The PDK used here is IHP SG13G2 with a modified .lib file: the timing, capacitance and power values were changed, while the .lef, .gds and wire RC files are unchanged. All results below are for the modified .lib, and differ from what the original PDK gives.

File: src/rtl/countdown_pkg.sv
// Shared state encoding and parameter defaults for the countdown timer.
// Imported by the timer top and its prescaler.
package countdown_pkg;

    localparam int DEF_WIDTH      = 8;
    localparam int DEF_PRESCALE_W = 4;

    typedef enum logic [1:0] {
        IDLE = 2'd0,
        RUN  = 2'd1,
        HOLD = 2'd2
    } state_t;

endpackage

File: src/rtl/countdown_timer_tick_gen.sv
// Prescaler: tick is combinational, high on the enabled cycle where the count equals prescale.
// Holds its count while en is low; clr returns it to zero. No backpressure.
module tick_gen
    import countdown_pkg::*;
#(
    parameter int PRESCALE_W = DEF_PRESCALE_W
) (
    input  logic                  clk,
    input  logic                  rst_n,
    input  logic                  en,
    input  logic                  clr,
    input  logic [PRESCALE_W-1:0] prescale,
    output logic                  tick
);

    logic [PRESCALE_W-1:0] presc;

    assign tick = en & (presc == prescale);

    always_ff @(posedge clk or negedge rst_n) begin
        if (!rst_n) begin
            presc <= '0;
        end else if (clr) begin
            presc <= '0;
        end else if (en) begin
            presc <= tick ? '0 : presc + PRESCALE_W'(1);
        end
    end

endmodule

File: src/rtl/countdown_timer.sv
// Loadable down-counter: first expired pulse one cycle after edge load_val*(prescale+1) from accept.
// Start accepted only when idle and not aborting; pause freezes counting, abort cancels silently.
module countdown_timer
    import countdown_pkg::*;
#(
    parameter int WIDTH      = DEF_WIDTH,
    parameter int PRESCALE_W = DEF_PRESCALE_W
) (
    input  logic                  clk,
    input  logic                  rst_n,
    input  logic                  start_valid,
    output logic                  start_ready,
    input  logic [WIDTH-1:0]      load_val,
    input  logic                  reload_en,
    input  logic [PRESCALE_W-1:0] prescale,
    input  logic                  pause,
    input  logic                  abort,
    output logic [WIDTH-1:0]      cnt,
    output logic                  busy,
    output logic                  expired
);

    state_t                state;
    logic [WIDTH-1:0]      reload_val;
    logic                  reload_q;
    logic [PRESCALE_W-1:0] prescale_q;
    logic                  accept;
    logic                  count_en;
    logic                  tick;

    assign start_ready = (state == IDLE) & ~abort;
    assign accept      = start_valid & start_ready;
    // Counting is frozen for exactly as long as pause is high, so the edge that
    // leaves HOLD already advances; a tick can therefore never coincide with pause.
    assign count_en    = (state != IDLE) & ~pause;

    tick_gen #(
        .PRESCALE_W (PRESCALE_W)
    ) u_tick_gen (
        .clk      (clk),
        .rst_n    (rst_n),
        .en       (count_en),
        .clr      (abort | accept),
        .prescale (prescale_q),
        .tick     (tick)
    );

    always_ff @(posedge clk or negedge rst_n) begin
        if (!rst_n) begin
            state      <= IDLE;
            cnt        <= '0;
            busy       <= 1'b0;
            expired    <= 1'b0;
            reload_val <= '0;
            reload_q   <= 1'b0;
            prescale_q <= '0;
        end else begin
            expired <= 1'b0;
            if (abort) begin
                state <= IDLE;
                cnt   <= '0;
                busy  <= 1'b0;
            end else begin
                case (state)
                    IDLE: begin
                        if (accept) begin
                            reload_val <= load_val;
                            reload_q   <= reload_en;
                            prescale_q <= prescale;
                            // A zero load expires immediately and never enters RUN.
                            if (load_val == '0) begin
                                expired <= 1'b1;
                                cnt     <= '0;
                            end else begin
                                cnt   <= load_val;
                                state <= RUN;
                                busy  <= 1'b1;
                            end
                        end
                    end
                    RUN, HOLD: begin
                        state <= pause ? HOLD : RUN;
                        if (tick) begin
                            if (cnt > WIDTH'(1)) begin
                                cnt <= cnt - WIDTH'(1);
                            end else begin
                                expired <= 1'b1;
                                if (reload_q) begin
                                    cnt <= reload_val;
                                end else begin
                                    cnt   <= '0;
                                    state <= IDLE;
                                    busy  <= 1'b0;
                                end
                            end
                        end
                    end
                    default: begin
                        state <= IDLE;
                        cnt   <= '0;
                        busy  <= 1'b0;
                    end
                endcase
            end
        end
    end

endmodule

File: config.mk
export PLATFORM = ihp-sg13g2
export DESIGN_NAME = countdown_timer
export DESIGN_NICKNAME = d
export VERILOG_FILES = /design/src/rtl/countdown_pkg.sv /design/src/rtl/countdown_timer_tick_gen.sv /design/src/rtl/countdown_timer.sv
export SDC_FILE = /design/constraint.sdc
export NUM_CORES = 1
export LEC_CHECK = 0
export BUFFER_PORTS_ARGS = -buffer_cell sg13g2_buf_4
export CORE_MARGIN = 22
export CORE_UTILIZATION = 62
export CTS_BUF_LIST = sg13g2_buf_8
export DETAILED_ROUTE_END_ITERATION = 10
export HOLD_SLACK_MARGIN = 0.15
export LIB_FILES = /design/modified/sg13g2_stdcell_typ_1p20V_25C.lib
export PLACE_DENSITY = 0.92
export SYNTH_ARGS = -nofsm -noshare
export SYNTH_HDL_FRONTEND = slang
export SYNTH_SLANG_ARGS = --single-unit
File: constraint.sdc
create_clock -name clk -period 2.32 [get_ports clk]
set_clock_uncertainty 0.1 [all_clocks]
set_input_delay 0.348 -clock clk [delete_from_list [all_inputs] [get_ports clk]]
set_output_delay 0.348 -clock clk [all_outputs]
set_load 0.005 [all_outputs]
File: ihp-sg13g2_excerpts/config.mk
# Excerpt of ihp-sg13g2/config.mk
# A value set with ?= is a default, which the design's own settings replace.
export DONT_USE_CELLS += \
sg13g2_lgcp_1 \
sg13g2_sighold \
sg13g2_slgcp_1 \
sg13g2_dfrbp_2
export CORE_MARGIN ?= 17.5
export PLACE_DENSITY ?= 0.65
export MIN_ROUTING_LAYER    ?= Metal2
export MAX_ROUTING_LAYER    ?= Metal5
File: ihp-sg13g2_excerpts/tech.lef
# Excerpt of ihp-sg13g2/lef/sg13g2_tech.lef
LAYER Metal2
  TYPE ROUTING ;
  DIRECTION VERTICAL ;
  PITCH 0.48 ;
  WIDTH 0.20 ;
END Metal2
LAYER Metal3
  TYPE ROUTING ;
  DIRECTION HORIZONTAL ;
  PITCH 0.42 ;
  WIDTH 0.20 ;
END Metal3
LAYER Metal4
  TYPE ROUTING ;
  DIRECTION VERTICAL ;
  PITCH 0.48 ;
  WIDTH 0.20 ;
END Metal4
LAYER Metal5
  TYPE ROUTING ;
  DIRECTION HORIZONTAL ;
  PITCH 0.42 ;
  WIDTH 0.20 ;
END Metal5
# Excerpt of ihp-sg13g2/lef/sg13g2_stdcell.lef
SITE CoreSite
  CLASS CORE ;
  SIZE 0.48 BY 3.78 ;
END CoreSite
File: ihp-sg13g2_excerpts/setRC.tcl
# Excerpt of ihp-sg13g2/setRC.tcl
# kohm/um and pF/um, for estimates until the routed wires are extracted.
set_layer_rc -layer Metal2 -resistance 2.53519E-03 -capacitance 1.69121E-04
set_layer_rc -layer Metal3 -resistance 1.54329E-03 -capacitance 1.82832E-04
set_layer_rc -layer Metal4 -resistance 6.31424E-04 -capacitance 1.66454E-04
set_layer_rc -layer Metal5 -resistance 6.84051E-04 -capacitance 8.57431E-05
set_wire_rc -signal -resistance 2.07259E-03 -capacitance 1.73072E-04
set_wire_rc -clock -resistance 2.48603E-03 -capacitance 1.44812E-04
File: ihp-sg13g2_excerpts/modified/cells.lib
/* modified .lib: these are not the original PDK's values */
/* An excerpt, not the whole library; the values are the modified ones that the flow read. Cells:
   for some kinds of gate, the type with the most total area after synthesis. Some cells of the
   worst setup path after layout are included. Delay tables are given for some arcs of that path,
   cut to the rows and columns near its slews and loads. Where several tables fit an arc's edges,
   the slowest sets its delay; tables that set no delay on this path are left out. The other tables
   are samples, cut to their first index points. Other cells, attributes and tables are omitted. */
/* /design/modified/sg13g2_stdcell_typ_1p20V_25C.lib (modified) */
library (sg13g2_stdcell_typ_1p20V_25C) {
  delay_model : table_lookup;
  capacitive_load_unit (1,pf);
  leakage_power_unit : "1pW";
  time_unit : "1ns";
  voltage_unit : "1V";
  input_threshold_pct_fall : 50;
  input_threshold_pct_rise : 50;
  nom_voltage : 1.2;
  output_threshold_pct_fall : 50;
  output_threshold_pct_rise : 50;
  slew_lower_threshold_pct_fall : 20;
  slew_lower_threshold_pct_rise : 20;
  slew_upper_threshold_pct_fall : 80;
  slew_upper_threshold_pct_rise : 80;
  power_lut_template (POWER_7x7ds1) {
    variable_1 : input_transition_time;
    variable_2 : total_output_net_capacitance;
  }
  lu_table_template (TIMING_DELAY_7x7ds1) {
    variable_1 : input_net_transition;
    variable_2 : total_output_net_capacitance;
  }
  power_lut_template (passive_POWER_7x1ds1) {
    variable_1 : input_transition_time;
  }
  cell (sg13g2_a221oi_1) {
    area : 14.5152;
    cell_leakage_power : 146.806;
    pin (Y) {
      direction : "output";
      function : "!((A1*A2)+(B1*B2)+C1)";
    }
    pin (A1) {
      direction : "input";
      capacitance : 0.00269956;
    }
    pin (A2) {
      direction : "input";
      capacitance : 0.00273225;
    }
    pin (B1) {
      direction : "input";
      capacitance : 0.00266132;
    }
    pin (B2) {
      direction : "input";
      capacitance : 0.00274874;
    }
    pin (C1) {
      direction : "input";
      capacitance : 0.00259887;
    }
  }
  cell (sg13g2_a22oi_1) {
    area : 10.8486;
    pin (Y) {
      direction : "output";
      function : "!((A1*A2)+(B1*B2))";
      timing () {
        related_pin : "B2";
        timing_sense : negative_unate;
        timing_type : combinational;
        when : "(A1 * !A2)";
        cell_rise (TIMING_DELAY_7x7ds1) {
          index_1 ("0.0186, 0.0966");
          index_2 ("0.0234, 0.039, 0.0648");
          values ( \
            "0.172227, 0.257771, 0.398838", \
            "0.20582, 0.291696, 0.433161" \
          );
        }
      }
    }
    pin (A1) {
      direction : "input";
      capacitance : 0.00282429;
    }
    pin (A2) {
      direction : "input";
      capacitance : 0.00281708;
    }
    pin (B1) {
      direction : "input";
      capacitance : 0.00276446;
    }
    pin (B2) {
      direction : "input";
      capacitance : 0.002744;
    }
  }
  cell (sg13g2_and4_1) {
    area : 14.5152;
    cell_leakage_power : 107.855;
    pin (X) {
      direction : "output";
      function : "(A*B*C*D)";
      timing () {
        related_pin : "A";
        timing_sense : positive_unate;
        timing_type : combinational;
        cell_rise (TIMING_DELAY_7x7ds1) {
          index_1 ("0.0186, 0.0966");
          index_2 ("0.001, 0.0234, 0.039");
          values ( \
            "0.0898886, 0.155354, 0.191352", \
            "0.113649, 0.179656, 0.215591" \
          );
        }
      }
    }
    pin (A) {
      direction : "input";
      capacitance : 0.00215649;
    }
    pin (B) {
      direction : "input";
      capacitance : 0.00227117;
    }
    pin (C) {
      direction : "input";
      capacitance : 0.00226698;
    }
    pin (D) {
      direction : "input";
      capacitance : 0.00227423;
    }
  }
  cell (sg13g2_buf_4) {
    area : 14.5152;
    pin (X) {
      direction : "output";
      function : "A";
      timing () {
        related_pin : "A";
        timing_sense : positive_unate;
        timing_type : combinational;
        cell_fall (TIMING_DELAY_7x7ds1) {
          index_1 ("0.0186, 0.0966, 0.174");
          index_2 ("0.001, 0.0936");
          values ( \
            "0.0524535, 0.106383", \
            "0.0838699, 0.138646", \
            "0.104601, 0.16113" \
          );
        }
      }
    }
    pin (A) {
      direction : "input";
      capacitance : 0.00440556;
    }
  }
  cell (sg13g2_buf_8) {
    area : 23.5872;
    cell_leakage_power : 526.444;
    pin (X) {
      direction : "output";
      function : "A";
    }
    pin (A) {
      direction : "input";
      capacitance : 0.0101933;
    }
  }
  cell (sg13g2_dfrbpq_1) {
    area : 48.9888;
    cell_leakage_power : 500.306;
    pin (Q) {
      direction : "output";
      function : "IQ";
      timing () {
        related_pin : "CLK";
        timing_sense : non_unate;
        timing_type : rising_edge;
        cell_rise (TIMING_DELAY_7x7ds1) {
          index_1 ("0.0186, 0.0966, 0.174");
          index_2 ("0.001, 0.0234, 0.039");
          values ( \
            "0.0812822, 0.115209, 0.137733", \
            "0.100819, 0.135045, 0.15763", \
            "0.114167, 0.14833, 0.170909" \
          );
        }
      }
    }
    pin (CLK) {
      direction : "input";
      capacitance : 0.00329592;
      internal_power () {
        rise_power (passive_POWER_7x1ds1) {
          index_1 ("0.0186, 0.0966, 0.174");
          values ( \
            "0.0159074, 0.0153511, 0.0153891" \
          );
        }
      }
    }
    pin (D) {
      direction : "input";
      capacitance : 0.00168935;
    }
    pin (RESET_B) {
      direction : "input";
      capacitance : 0.00605313;
    }
    ff (IQ,IQN) {
      clear : "RESET_B'";
      clocked_on : "CLK";
      next_state : "D";
    }
  }
  cell (sg13g2_inv_1) {
    area : 5.4432;
    cell_leakage_power : 63.6332;
    pin (Y) {
      direction : "output";
      function : "!(A)";
      timing () {
        related_pin : "A";
        timing_sense : negative_unate;
        timing_type : combinational;
        cell_rise (TIMING_DELAY_7x7ds1) {
          index_1 ("0.0186, 0.0966");
          index_2 ("0.001, 0.0234");
          values ( \
            "0.0178913, 0.0738603", \
            "0.0346551, 0.11082" \
          );
        }
      }
    }
    pin (A) {
      direction : "input";
      capacitance : 0.0031542;
    }
  }
  cell (sg13g2_mux2_1) {
    area : 18.144;
    cell_leakage_power : 234.022;
    pin (X) {
      direction : "output";
      function : "(!S*A0)+(S*A1)";
      timing () {
        related_pin : "A0";
        timing_sense : positive_unate;
        timing_type : combinational;
        cell_rise (TIMING_DELAY_7x7ds1) {
          index_1 ("0.0186, 0.0966, 0.174");
          index_2 ("0.001, 0.0234, 0.039");
          values ( \
            "0.0427694, 0.0810001, 0.105031", \
            "0.0619949, 0.100406, 0.124489", \
            "0.0750777, 0.113972, 0.138132" \
          );
        }
      }
      internal_power () {
        related_pin : "S";
        rise_power (POWER_7x7ds1) {
          index_1 ("0.0186, 0.0966, 0.174");
          index_2 ("0.001, 0.0234");
          values ( \
            "0.0137059, 0.0142806", \
            "0.013568, 0.0141136", \
            "0.0135209, 0.0139595" \
          );
        }
      }
    }
    pin (A0) {
      direction : "input";
      capacitance : 0.00283616;
    }
    pin (A1) {
      direction : "input";
      capacitance : 0.0029423;
    }
    pin (S) {
      direction : "input";
      capacitance : 0.00515132;
    }
  }
  cell (sg13g2_nand2_1) {
    area : 7.2576;
    cell_leakage_power : 109.682;
    pin (Y) {
      direction : "output";
      function : "!(A*B)";
      timing () {
        related_pin : "B";
        timing_sense : negative_unate;
        timing_type : combinational;
        cell_fall (TIMING_DELAY_7x7ds1) {
          index_1 ("0.0186, 0.0966, 0.174, 0.3294");
          index_2 ("0.001, 0.0234");
          values ( \
            "0.0203353, 0.0743415", \
            "0.0346228, 0.0957348", \
            "0.0429033, 0.113888", \
            "0.0535532, 0.1436" \
          );
        }
      }
    }
    pin (A) {
      direction : "input";
      capacitance : 0.00354969;
    }
    pin (B) {
      direction : "input";
      capacitance : 0.00366309;
    }
  }
  cell (sg13g2_nor2_1) {
    area : 7.2576;
    cell_leakage_power : 60.5342;
    pin (Y) {
      direction : "output";
      function : "!(A+B)";
    }
    pin (A) {
      direction : "input";
      capacitance : 0.00352719;
    }
    pin (B) {
      direction : "input";
      capacitance : 0.00338611;
    }
  }
  cell (sg13g2_nor3_2) {
    area : 16.3296;
    pin (Y) {
      direction : "output";
      function : "!(A+B+C)";
      timing () {
        related_pin : "C";
        timing_sense : negative_unate;
        timing_type : combinational;
        cell_rise (TIMING_DELAY_7x7ds1) {
          index_1 ("0.0186, 0.0966, 0.174");
          index_2 ("0.001, 0.0468, 0.078");
          values ( \
            "0.0245379, 0.134369, 0.207102", \
            "0.0368495, 0.149905, 0.223018", \
            "0.0444093, 0.166127, 0.239211" \
          );
        }
      }
    }
    pin (A) {
      direction : "input";
      capacitance : 0.00668124;
    }
    pin (B) {
      direction : "input";
      capacitance : 0.00667209;
    }
    pin (C) {
      direction : "input";
      capacitance : 0.00646335;
    }
  }
  cell (sg13g2_o21ai_1) {
    area : 9.072;
    cell_leakage_power : 176.03;
    pin (Y) {
      direction : "output";
      function : "!((A1+A2)*B1)";
      timing () {
        related_pin : "B1";
        timing_sense : negative_unate;
        timing_type : combinational;
        when : "(!A1 * A2)";
        cell_rise (TIMING_DELAY_7x7ds1) {
          index_1 ("0.0186, 0.0966");
          index_2 ("0.001, 0.0234");
          values ( \
            "0.0204448, 0.0810131", \
            "0.0389938, 0.11486" \
          );
        }
      }
    }
    pin (A1) {
      direction : "input";
      capacitance : 0.00306811;
    }
    pin (A2) {
      direction : "input";
      capacitance : 0.00303995;
    }
    pin (B1) {
      direction : "input";
      capacitance : 0.00292076;
    }
  }
  cell (sg13g2_xor2_1) {
    area : 14.5152;
    cell_leakage_power : 171.88;
    pin (X) {
      direction : "output";
      function : "(A^B)";
      timing () {
        related_pin : "A";
        timing_sense : non_unate;
        timing_type : combinational;
        cell_rise (TIMING_DELAY_7x7ds1) {
          index_1 ("0.0186, 0.0966, 0.174");
          index_2 ("0.001, 0.0234, 0.039");
          values ( \
            "0.0510918, 0.16588, 0.244499", \
            "0.0759855, 0.194677, 0.273551", \
            "0.0912195, 0.218918, 0.298453" \
          );
        }
      }
      internal_power () {
        related_pin : "B";
        rise_power (POWER_7x7ds1) {
          index_1 ("0.0186, 0.0966");
          index_2 ("0.001, 0.0234");
          values ( \
            "0.00756998, 0.00712394", \
            "0.0068276, 0.00676847" \
          );
        }
      }
    }
    pin (A) {
      direction : "input";
      capacitance : 0.00551546;
    }
    pin (B) {
      direction : "input";
      capacitance : 0.00493019;
    }
  }
}
(results with the modified .lib)
# --- Use of the excerpt's cells after synthesis ---
synth_cell_usage:
  columns: ["cell", "count", "area_um2"]
  rows:
  - ["dfrbpq_1", 29, 1420.7]
  - ["mux2_1", 17, 308.4]
  - ["xor2_1", 10, 145.2]
  - ["nand2_1", 16, 116.1]
  - ["o21ai_1", 12, 108.9]
  - ["a221oi_1", 6, 87.1]
  - ["nor2_1", 10, 72.6]
  - ["nor3_2", 4, 65.3]
  - ["and4_1", 3, 43.5]
  - ["a22oi_1", 3, 32.5]
  - ["buf_8", 1, 23.6]
  - ["inv_1", 4, 21.8]
  - ["buf_4", 1, 14.5]
  - ["types not in the excerpt (16)", 42, 431.8]
  - ["all cells", 158, 2892.0]

# --- Cell delays on the worst setup path of the routed design ---
# Loads are pin plus wire capacitance. Wire resistance can move a delay away from a plain table lookup.
layout_launch:
  path_type: "in2reg"
  port_arrival_ns: 0.3480
layout_path_arcs:
  columns: ["cell", "pins", "edge_in_out", "wire_delay_in_ns", "in_slew_ns", "output_load_pF", "cell_delay_ns"]
  rows:
  - ["buf_4", "A -> X", "fall -> fall", 0.0001, 0.0001, 0.0295, 0.0614]
  - ["nor3_2", "C -> Y", "fall -> rise", 0.0003, 0.0298, 0.0410, 0.1222]
  - ["nand2_1", "B -> Y", "rise -> fall", 0.0004, 0.1496, 0.0084, 0.0627]
  - ["a22oi_1", "B2 -> Y", "fall -> rise", 0.0002, 0.0415, 0.0296, 0.2159]
  - ["o21ai_1", "A1 -> Y", "rise -> fall", 0.0007, 0.2615, 0.0038, 0.0923]
  - ["o21ai_1", "B1 -> Y", "fall -> rise", 0.0000, 0.0545, 0.0023, 0.0330]
  - ["dlygate4sd3_1", "A -> X", "rise -> rise", 0.0000, 0.0586, 0.0023, 0.3111]
layout_path_end:
  arrival_ns: 1.2483
  t_required_ns: 2.3062
  slack_ns: 1.0579

(results with the modified .lib)
==> results_dict.tcl <==
set metrics [dict create \
    status "completed" \
    seqPwrFrac 0.530 \
    path_buf_inv 2 \
    power_per_cell_area_nw_per_um2 577 \
    place.gp.congestion 0.525 \
    tightest_slew_ps 262 \
    syn_area_per_cell_um2 18.3 \
    wl_metal4_um 753 \
    via_count 1633 \
    yosysMostFrequentCell "dfrbpq_1" \
    combPwrFrac 0.224 \
    pre_cts_ws_ps 1060 \
    vdd_ir_drop_max_uv 5470 \
    grt_max_degree 9 \
    cts_root_buf "buf_8" \
    p_sw_frac 0.188 \
    grtUsageTotal 0.0848 \
    use_metal3 0.120 \
    numCtsBuffers 9 \
    cts_tree "done" \
    internal-power_mw 1.85 \
    use_metal2 0.223 \
    cp_max_fo 7 \
    postLayoutCellArea_um2 3940 \
    metal3WireLength_mm 2.97 \
    clkLatencyLatePin_ps 150 \
    grt_use_metal4 0.0104 \
    cpLargestDelayFamily "buffers and inverters" \
    diodes 0 \
    max_slew_margin 0.896 \
    clkTransAtPathRegs_ps 30 \
    path_class "in2reg" \
    firstDrtPassIters 4 \
    ys.flop_type "dfrbpq_1" \
    synth_cells 158 \
    max_stage_delay_ps 310 \
    row_count 17 \
    synth_top_area_cell "dfrbpq_1" \
    cp_cell_sequence "buf_4 -> nor3_2 -> nand2_1 -> a22oi_1 -> o21ai_1 -> o21ai_1 -> dlygate4sd3_1" \
    rsz0062_at_grt "false" \
    maxSlewViolCount 0 \
    clkSinkCount 29 \
    syn_area_um2 2890 \
    drtIter0Drc 199 \
    finalWirelength_mm 7.31 \
    ys_ff_latch 29 \
    dp_hpwl_mm 4.31 \
    slowest_stage "dlygate4sd3_1" \
    maxCapViolCount 0 \
    syn_nets 176 \
    synth_top_area_frac 0.491 \
    drcViolationCount 0 \
    via_per_inst 7.19 \
    grt_pass1_vias 1620 \
    fmax_ghz 0.792 \
    ant_nets 0 \
    setup_ws_ps 1060 \
    htree_levels 3 \
    p_clk_frac 0.246 \
    drive_gt1_frac 0.189 \
    setup_tns_ps 0 \
    overflow 0 \
    die_w_um 112 \
    finalHoldViolations 0 \
    critPathCaptureType "register" \
    die-area_um2 12600 \
    ctsResizeCount 0 \
    antenna_found_initial 0 \
    worstPathArrival_ps 1250 \
    yosysWarnings 1 \
    post_drt_wl_per_cell_um 32.2 \
    synthToLayoutAreaGrowth_pct 36.2 \
    wl_metal2_mm 3.59 \
    start_util 0.660 \
    n_fill_cell 106 \
    seq_area_frac_synth 0.491 \
    synthTopCellsByCount "dfrbpq_1, mux2_1, nand2_1, o21ai_1" \
    min_period_ps 1260 \
    hold_buffers 25 \
    drv_fanout 0 \
    start_kind "input port" \
    p_sw_uw 428 \
    postCtsSetupRepairBufs 0 \
    synth_cell_types 29 \
    grt_pass1_wl_mm 11.4 \
    required_ps 2310 \
    taps 0 \
    ioPinCount 29 \
    nets 244 \
    p_leak_nw 69.7 \
    hold_class "reg2reg" \
    port_buffers 28 \
    finalSetupViolCount 0 \
    cts_buffer_depth 2 \
    busiest_layer "Metal2" \
    min_period_over_period 0.544 \
    die_y_um 112 \
    placed_cell_area_um2 3300 \
    synth.area.top_cells "dfrbpq_1, mux2_1, xor2_1, nand2_1, o21ai_1" \
    path_common_cell "o21ai_1" \
    coreArea_um2 4380 \
]
cell type report:
class / count / area [µm²] / share of cell area
Clock buffer: 9 / 212 / 0.0539
Sequential cell: 29 / 1420 / 0.361
Timing Repair Buffer: 63 / 887 / 0.225
Inverter: 4 / 21.8 / 0.00553
Clock inverter: 3 / 16.3 / 0.00415
Multi-Input combinational cell: 119 / 1380 / 0.351
layout by cell type, fill, tap and decap left out, types with 3 or more instances in the layout:
cell            n
a221oi_1        6
a22oi_1         3
and2_1          4
and4_1          3
buf_1          10
buf_4          28
buf_8           9
dfrbpq_1       29
dlygate4sd3_1  25
inv_1           7
mux2_1         17
nand2_1        16
nand3_1        10
nand3b_1        4
nand4_1         3
nor2_1         10
nor3_2          4
nor4_1          4
o21ai_1        12
xor2_1         10
stage by stage:
stage	utilization	power, mW	instances	hold slack [ps]
final	0.899	2.27	227	160
after global placement	0.754	1.54	190	58.2
after global routing	0.899	2.33	227	173
after detailed placement	0.754	1.56	190	61.5
after floorplan	-	1.43	158	53.5
after CTS	0.899	2.24	227	158
logic make-up after synthesis:
logic type,after synthesis,synth area share
compound gates,25,0.0941
xor+xnor,11,0.0552
buf+inv,10,0.0314
flops,29,0.491
mux,17,0.107
simple gates,66,0.221
metal layers:
layer   share of wire  up-vias
Metal5              0        -
Metal4           0.10        0
Metal3           0.41      127
Metal2           0.49      770
Metal1              -      736
worst paths after layout:
path                                                 start                               to  slack [ps]  depth (start not counted)
hold / removal             u_tick_gen.presc[2]$_DFFE_PN0P_  u_tick_gen.presc[2]$_DFFE_PN0P_         160                          2
hold reg to reg            u_tick_gen.presc[2]$_DFFE_PN0P_  u_tick_gen.presc[2]$_DFFE_PN0P_         160                          2
setup / recovery                                     abort               cnt[0]$_DFFE_PN0P_        1060                          7
max in group asynchronous                            rst_n        reload_val[6]$_DFFE_PN0P_        1380                          3
min in group asynchronous                            rst_n        reload_val[2]$_DFFE_PN0P_         250                          1
setup reg to reg                        cnt[2]$_DFFE_PN0P_               cnt[0]$_DFFE_PN0P_        1080                          7
tightest hold or removal path: cells and delay by family (launching register included):
kind	cells	cell delay [ps]
AOI/OAI and AO/OA	1	60
DFF	1	110
xor gates and xnor gates	1	80
power by group through the flow:
stage	clock network [mW]	registers (mW)	logic [mW]
2_1_floorplan	0	1.20	0.234
3_3_place_gp	0	1.21	0.336
3_5_place_dp	0	1.21	0.348
4_1_cts	0.554	1.20	0.492
5_1_grt	0.582	1.21	0.537
6_report	0.559	1.21	0.509
state kept, by name, indices dropped and copies added (netlist names):
signal            flops
busy                  1
cnt                   8
expired               1
prescale_q            4
reload_q              1
reload_val            8
state                 2
u_tick_gen.presc      4
Power figures use the tool's default switching activity.
